[src/rtl/memory_writeback_if.sv]
// rtl/memory_writeback_if.sv - M-stage inputs and W-stage outputs of the memory/writeback stage
interface memory_writeback_if;
  logic        regwriteM;
  logic [1:0]  resultsrcM;
  logic        memwriteM;
  logic [31:0] aluresultM;
  logic [31:0] writedataM;
  logic [4:0]  RdM;
  logic [31:0] pcplus4M;
  logic [31:0] readdataM;
  logic        regwriteW;
  logic [4:0]  RdW;
  logic [1:0]  resultsrcW;
  logic        memerrW;
  logic [31:0] resultW;

  modport master (
    output regwriteM, resultsrcM, memwriteM, aluresultM, writedataM, RdM, pcplus4M,
    input  readdataM, regwriteW, RdW, resultsrcW, memerrW, resultW
  );

  modport slave (
    input  regwriteM, resultsrcM, memwriteM, aluresultM, writedataM, RdM, pcplus4M,
    output readdataM, regwriteW, RdW, resultsrcW, memerrW, resultW
  );
endinterface

[src/rtl/memory_writeback.sv]
// rtl/memory_writeback.sv - word-addressed data memory, M/W pipeline register and writeback mux
module memory_writeback #(
  parameter int DEPTH  = 64,
  parameter int ADDR_W = 6
) (
  input  logic              clk,
  input  logic              rst,
  memory_writeback_if.slave bus
);

  logic [31:0]       r_mem [DEPTH];

  logic [29:0]       w_idx;
  logic              w_in_range;
  logic [ADDR_W-1:0] w_addr;
  logic [31:0]       w_readdata;
  logic              w_memerr_next;
  logic [1:0]        w_unused;

  logic              r_regwriteW;
  logic [4:0]        r_RdW;
  logic [1:0]        r_resultsrcW;
  logic              r_memerrW;
  logic [31:0]       r_aluresultW;
  logic [31:0]       r_readdataW;
  logic [31:0]       r_pcplus4W;
  logic [31:0]       w_resultW;

  // Full 30-bit compare so addresses beyond the array never alias onto low words.
  assign w_idx      = bus.aluresultM[31:2];
  assign w_unused   = bus.aluresultM[1:0];
  assign w_in_range = (w_idx < 30'(DEPTH));
  assign w_addr     = w_idx[ADDR_W-1:0];

  assign w_readdata = w_in_range ? r_mem[w_addr] : 32'h0;

  assign w_memerr_next = (bus.memwriteM | (bus.resultsrcM == 2'b01)) & ~w_in_range;

  // Memory has no reset; rst only gates the write strobe.
  always_ff @(posedge clk) begin
    if (!rst && bus.memwriteM && w_in_range) begin
      r_mem[w_addr] <= bus.writedataM;
    end
  end

  always_ff @(posedge clk or posedge rst) begin
    if (rst) begin
      r_regwriteW  <= 1'b0;
      r_RdW        <= 5'd0;
      r_resultsrcW <= 2'b00;
      r_memerrW    <= 1'b0;
      r_aluresultW <= 32'h0;
      r_readdataW  <= 32'h0;
      r_pcplus4W   <= 32'h0;
    end else begin
      r_regwriteW  <= bus.regwriteM;
      r_RdW        <= bus.RdM;
      r_resultsrcW <= bus.resultsrcM;
      r_memerrW    <= w_memerr_next;
      r_aluresultW <= bus.aluresultM;
      r_readdataW  <= w_readdata;
      r_pcplus4W   <= bus.pcplus4M;
    end
  end

  always_comb begin
    w_resultW = 32'h0;
    case (r_resultsrcW)
      2'b00:   w_resultW = r_aluresultW;
      2'b01:   w_resultW = r_readdataW;
      2'b10:   w_resultW = r_pcplus4W;
      default: w_resultW = 32'h0;
    endcase
  end

  assign bus.readdataM  = w_readdata;
  assign bus.regwriteW  = r_regwriteW;
  assign bus.RdW        = r_RdW;
  assign bus.resultsrcW = r_resultsrcW;
  assign bus.memerrW    = r_memerrW;
  assign bus.resultW    = w_resultW;

endmodule

[src/flat_wrapper.sv]
// flat-port wrapper written by rule: the top's interface ports become plain ports
module memory_writeback_flat 
#(
  parameter int DEPTH  = 64,
  parameter int ADDR_W = 6
)
  (clk, rst, bus_regwriteM, bus_resultsrcM, bus_memwriteM, bus_aluresultM, bus_writedataM, bus_RdM, bus_pcplus4M, bus_readdataM, bus_regwriteW, bus_RdW, bus_resultsrcW, bus_memerrW, bus_resultW);
  memory_writeback_if bus_i ();
  input  logic clk;
  input  logic rst;
  input wire logic [$bits(bus_i.regwriteM)-1:0] bus_regwriteM;
  input wire logic [$bits(bus_i.resultsrcM)-1:0] bus_resultsrcM;
  input wire logic [$bits(bus_i.memwriteM)-1:0] bus_memwriteM;
  input wire logic [$bits(bus_i.aluresultM)-1:0] bus_aluresultM;
  input wire logic [$bits(bus_i.writedataM)-1:0] bus_writedataM;
  input wire logic [$bits(bus_i.RdM)-1:0] bus_RdM;
  input wire logic [$bits(bus_i.pcplus4M)-1:0] bus_pcplus4M;
  output wire logic [$bits(bus_i.readdataM)-1:0] bus_readdataM;
  output wire logic [$bits(bus_i.regwriteW)-1:0] bus_regwriteW;
  output wire logic [$bits(bus_i.RdW)-1:0] bus_RdW;
  output wire logic [$bits(bus_i.resultsrcW)-1:0] bus_resultsrcW;
  output wire logic [$bits(bus_i.memerrW)-1:0] bus_memerrW;
  output wire logic [$bits(bus_i.resultW)-1:0] bus_resultW;
  assign bus_i.regwriteM = bus_regwriteM;
  assign bus_i.resultsrcM = bus_resultsrcM;
  assign bus_i.memwriteM = bus_memwriteM;
  assign bus_i.aluresultM = bus_aluresultM;
  assign bus_i.writedataM = bus_writedataM;
  assign bus_i.RdM = bus_RdM;
  assign bus_i.pcplus4M = bus_pcplus4M;
  assign bus_readdataM = bus_i.readdataM;
  assign bus_regwriteW = bus_i.regwriteW;
  assign bus_RdW = bus_i.RdW;
  assign bus_resultsrcW = bus_i.resultsrcW;
  assign bus_memerrW = bus_i.memerrW;
  assign bus_resultW = bus_i.resultW;
  memory_writeback #(.DEPTH(DEPTH), .ADDR_W(ADDR_W)) u_core (.clk(clk), .rst(rst), .bus(bus_i));
endmodule
[config.mk]
export PLATFORM = ihp-sg13g2
export DESIGN_NAME = memory_writeback_flat
export DESIGN_NICKNAME = d
export VERILOG_FILES = /design/src/rtl/memory_writeback_if.sv /design/src/rtl/memory_writeback.sv /design/src/flat_wrapper.sv
export SDC_FILE = /design/constraint.sdc
export NUM_CORES = 2
export LEC_CHECK = 0
export ABC_AREA = 1
export BUFFER_PORTS_ARGS = -buffer_cell sg13g2_buf_2
export CAP_MARGIN = 40
export CORE_MARGIN = 30
export CORE_UTILIZATION = 63
export CTS_CLUSTER_DIAMETER = 150
export DETAILED_ROUTE_END_ITERATION = 10
export HOLD_SLACK_MARGIN = 0.05
export PLACE_DENSITY = 0.83
export RECOVER_POWER = 100
export SYNTH_ARGS = -nofsm -noshare
export SYNTH_HDL_FRONTEND = slang
export SYNTH_SLANG_ARGS = --single-unit
[constraint.sdc]
create_clock -name clk -period 3.1 [get_ports clk]
set_input_delay 0.155 -clock clk [delete_from_list [all_inputs] [get_ports clk]]
set_output_delay 0.155 -clock clk [all_outputs]
set_load 0.1 [all_outputs]
-- After elaboration in Yosys (flattened, before gate mapping)
Memory sizes are Yosys's and may differ from the RTL's.
Cells that the tools add are included.
- $lt $le $gt $ge: 1
- equality and inequality tests: 3
- muxes and demuxes: 4
- bitwise logic cells: 3
- reductions and logical operators: 4
- operator list (kind ; count):
    $pmux W32 S3 ; 1
    $mux W32 ; 1
    $lt A30 B7 Y1 const B ; 1
    $eq A2 B1 Y1 const B ; 2
    $eq A2 B2 Y1 const B ; 1
    $logic_and A1 B1 Y1 ; 2
    $logic_not A2 Y1 ; 1
    $mux W1 ; 2
    $and A1 B1 Y1 ; 1
    $logic_not A1 Y1 ; 1
    $not A1 Y1 ; 1
    $or A1 B1 Y1 ; 1
- register bits after elaboration: 105
- RAM bits: 2048
- output and inout bits: 73
- word-level logic and storage cells: 23
- memories: 1
- memories (memory ; words ; width ; rd ports ; clocked after Yosys merged registers in ; write ports ; line ; source):
    u_core.r_mem ; 64 ; 32 ; 1 ; 0 ; 1 ; memory_writeback.sv:11 ; logic [31:0] r_mem [DEPTH];

-- Logic depth before layout (Yosys ltp)
- depth in word-level cells: 5
- gate-level depth with buffers: 15
- depth with buffers taken out: 10

-- Worst setup path after synthesis
Ideal clock, no wire load.
- path type: input to register
- start point: input rst
- end point: memory u_core.r_mem[18][10]
- arrival: 2.691 ns
- data required time: 2.980 ns
- slack: 0.289 ns
- cell stages on the path: 10
- path through: inv_1 > nand2_1 > nor3_2 > buf_8 > buf_16 > buf_16 > buf_16 > buf_8 > nand4_1 > nand2_2
- cells in the longest elaborated chain, start to end: 5
- RTL lines (what ; line ; source):
    start: declaration ; flat_wrapper.sv:10 ; input logic rst;
    $logic_not A1 Y1 ; memory_writeback.sv:41 ; if (!rst && bus.memwriteM && w_in_range) begin
    $logic_and A1 B1 Y1 (2 in a row) ; memory_writeback.sv:41 ;
    $mux W1 ; memory_writeback.sv:41 ;
    $mux W1 (implied by the code) ; memory_writeback.sv:42 ; r_mem[w_addr] <= bus.writedataM;
    end: declaration ; memory_writeback.sv:11 ;
Every way passes these cells.

-- Worst setup path in the final report
- start point: input bus_aluresultM[13]
- end point: memory u_core.r_mem[42][3]
- cells in the longest elaborated chain, start to end: 4
- RTL lines (what ; line ; source):
    start: declaration ; flat_wrapper.sv:14 ; input wire logic [$bits(bus_i.aluresultM)-1:0] bus_aluresultM;
    $lt A30 B7 Y1 ; memory_writeback.sv:32 ; assign w_in_range = (w_idx < 30'(DEPTH));
    $logic_and A1 B1 Y1 ; memory_writeback.sv:41 ;
    $mux W1 ; memory_writeback.sv:41 ;
    $mux W1 (implied by the code) ; memory_writeback.sv:42 ;
Every way passes these cells.

==> results.toml <==
[setup_path]
crit_required_ns = 3.44
endpoint_kind = "register"
r2r_cells = 9
cp_top_family = "buffers and inverters"
r2r_start = "u_core.r_mem[14][1]"
path_buf_inv = 6
reg2reg_to = "u_core.r_readdataW[1]"
crit_path_max_fanout = 8
cpMostUsedCell = "buf_1"
cp.arrival_ns = 3.48
worstSetupPathType = "in2reg"
r2r_setup_slack_ns = 1.47
path_cells = "dlygate4sd3_1 > buf_1 > nor2_2 > nand2_2 > nor2_1 > nand4_1 > nor3_1 > buf_8 > buf_1 > buf_1 > nand3_1 > buf_1 > nand2_1 > nand2_1"
cp_slowest_stage_delay_ns = 0.67
crit_slowest_cell = "nand3_1"
critPathLaunchType = "primary input"

[place]
gp_congestion = 0.5415
numPortBuffers = 179
place_inst = 17490
dpl_worst_slack_ns = 0.1322
hpwl_um = 421900

[logic_synthesis]
yosysSeqAreaShare = 0.4768
ys_ff_latch = 2153
netlist_instances = 14470
synth_area_per_cell_um2 = 15.29
yosysUniqueCellTypes = 23
synth_ff_type = "dfrbpq_1"
netlist_area_um2 = 221200
yosys_warnings = 1

[pwr]
p_sw_frac = 0.1651
p_switching_uw = 11200
p_int_uw = 56620
p_total_uw = 67820
p_leak_uw = 7.719
pwr-share-comb = 0.036
ir_drop_mv = 18.93
clock_power_share = 0.409
powerDensity_nw_per_um2 = 271.8
seq_power_share = 0.555

[finish]
final_common_cell = "nand2_1"
final_cell_mix = "6,813 x nand2_1, 2,229 x buf_1, 2,153 x dfrbpq_1, 2,049 x nand4_1, 2,048 x tiehi"
fin_util = 0.7145
final_cells = 18060
syn2layout_area_growth_pct = 12.80
multiInputGateArea_um2 = 87950
regArea_um2 = 105500
fillers = 16070
final_nets = 18120
drive_above_1_share = 0.06634

[grt]
antenna_found_initial = 8
grt_pass1_wl_um = 839100
grt_use_metal2 = 0.3929
grt.total_usage = 0.1675
grtUsagemetal3 = 0.2647
use_metal4 = 0.02463
grt_pass1_vias = 107700
grt_max_degree = 17
grt_busiest_layer = "Metal2"
grt_overflow = 0

[drt]
wl_metal3_um = 251200
drc = 0
wl_metal2_um = 252800
totalWireLength_um = 574500
antenna_left = 0
first_pass_iters = 6
num_vias = 115500
wl_metal4_um = 67930
vias_per_cell = 6.394
drt_iter0_drc = 11260
wire_per_inst_um = 31.81

[timing]
setup_ws_ns = -0.04213
fanout_violations = 1
fmax_mhz = 318.3
min_period_ns = 3.142
period_share = 1.014
setup_viol = 18
timing.hold.ws_ns = 0.2550
slew_headroom = 0.7012
hold_viol = 0
rsz0062_at_grt = "false"
fin_skew_ns = 0.03324
finalMaxSlewViolations = 0
tightest_slew_ns = 0.7492

[floorplanning]
core-area_um2 = 349300
dieHeight_um = 652.6
die_x_um = 652.6
fp.dieArea_um2 = 425900
tap_cells = 0
start_util = 0.6334
num_io_pins = 180
rows = 156

[hold_path]
min_path_cells = 2
min_from = "bus_aluresultM[7]"
hold_path.class = "in2reg"
holdPathEnd = "u_core.r_aluresultW[7]"

[clock_network]
clk_pin_slew_worst_paths_ns = 0.03
cts_tree = "built"
numCtsBuffers = 351
cts_max_level = 6
clock_path_buffers = 4
clock_latency_ns = 0.48
cts.sinks = 2153
root_buffer = "buf_16"

[outcome]
violations = "fanout limit, setup timing"
status = "finished with violations"

[flow_run]
maxCapViolCount = 0
==> worst max-delay path by stage <==
stage | startpoint | end | slack, ns | cells after the start
after global placement | bus_aluresultM[3] | bus_readdataM[7] | 0.16 | 16
after floorplan | rst | u_core.r_mem[18][10] | 0.29 | 10
final | bus_aluresultM[13] | u_core.r_mem[42][3] | -0.04 | 14
after detailed placement | bus_aluresultM[3] | bus_readdataM[7] | 0.13 | 16
after global routing | bus_aluresultM[3] | bus_readdataM[14] | 0.004 | 16
after CTS | bus_aluresultM[7] | bus_readdataM[26] | 0.07 | 12
==> routing by layer <==
layer / up-vias / share of wire
Metal2: 53050 / 0.44
Metal5: - / 0.0044
Metal1: 54370 / -
Metal4: 209 / 0.12
Metal3: 7853 / 0.44
==> power by group through the flow <==
stage	Sequential [uW]	Combinational [uW]	Clock (uW)
finish	37700	2410	27700
CTS	37700	2270	27400
global placement	38000	2100	0
detailed placement	38000	2110	0
floorplan	38000	1450	0
global route	37700	2570	28500
==> flip-flops by register name (all words and copies together), names as in the netlist <==
register / count
u_core.r_mem: 2048
u_core.bus.memerrW: 1
u_core.bus.regwriteW: 1
u_core.bus.RdW: 5
u_core.r_readdataW: 32
u_core.r_pcplus4W: 32
u_core.bus.resultsrcW: 2
u_core.r_aluresultW: 32
==> metrics by stage <==
step                      cell area, um2  setup TNS, ns
after global routing              249500              0
final                             249500        -0.2477
after detailed placement          230800              0
after floorplan                   236100              0
after CTS                         251500              0
after global placement            230800              0
==> area by class of cell <==
type                       count  area share
sequential                  2153      0.4227
multi-input combinational  10670      0.3525
timing repair buffer        2751     0.09271
clock buffer                 394     0.07162
tie                         2048     0.05956
inverter                      41   0.0009307
antenna                        2  0.00004362
clock inverter                 1  0.00002908
==> logic make-up (layout without fill, tap and decap cells) <==
kind of cell / after synthesis / in the layout / synth area share
compound gates: 65 / 65 / 0.002665
buf+inv: 1642 / 3187 / 0.1230
flops: 2153 / 2153 / 0.4768
other cells: 1 / 2050 / 0.00003281
simple gates: 10610 / 10610 / 0.3976
==> repair_timing <==
action | in CTS | in global routing
setup buffers | 0 | 0
endpoints found under the setup margin | 0 | 4
resized for setup | 0 | 5
endpoints found under the hold margin | 388 | 0
hold buffers | 173 | 0
==> synthesized netlist by cell type, types with 33 or more instances <==
library cell / number / area [um2]
buf_16: 112 / 5080
dfrbpq_1: 2153 / 105500
a21oi_1: 33 / 299.4
buf_8: 479 / 11300
inv_1: 36 / 196.0
nand3_1: 695 / 6305
nand2_2: 602 / 6554
buf_4: 362 / 5255
buf_1: 296 / 2148
buf_2: 352 / 3193
nand2_1: 6646 / 48230
nor2_1: 583 / 4231
nand4_1: 2049 / 22310
No activity file was read; power rests on OpenSTA's default activity.
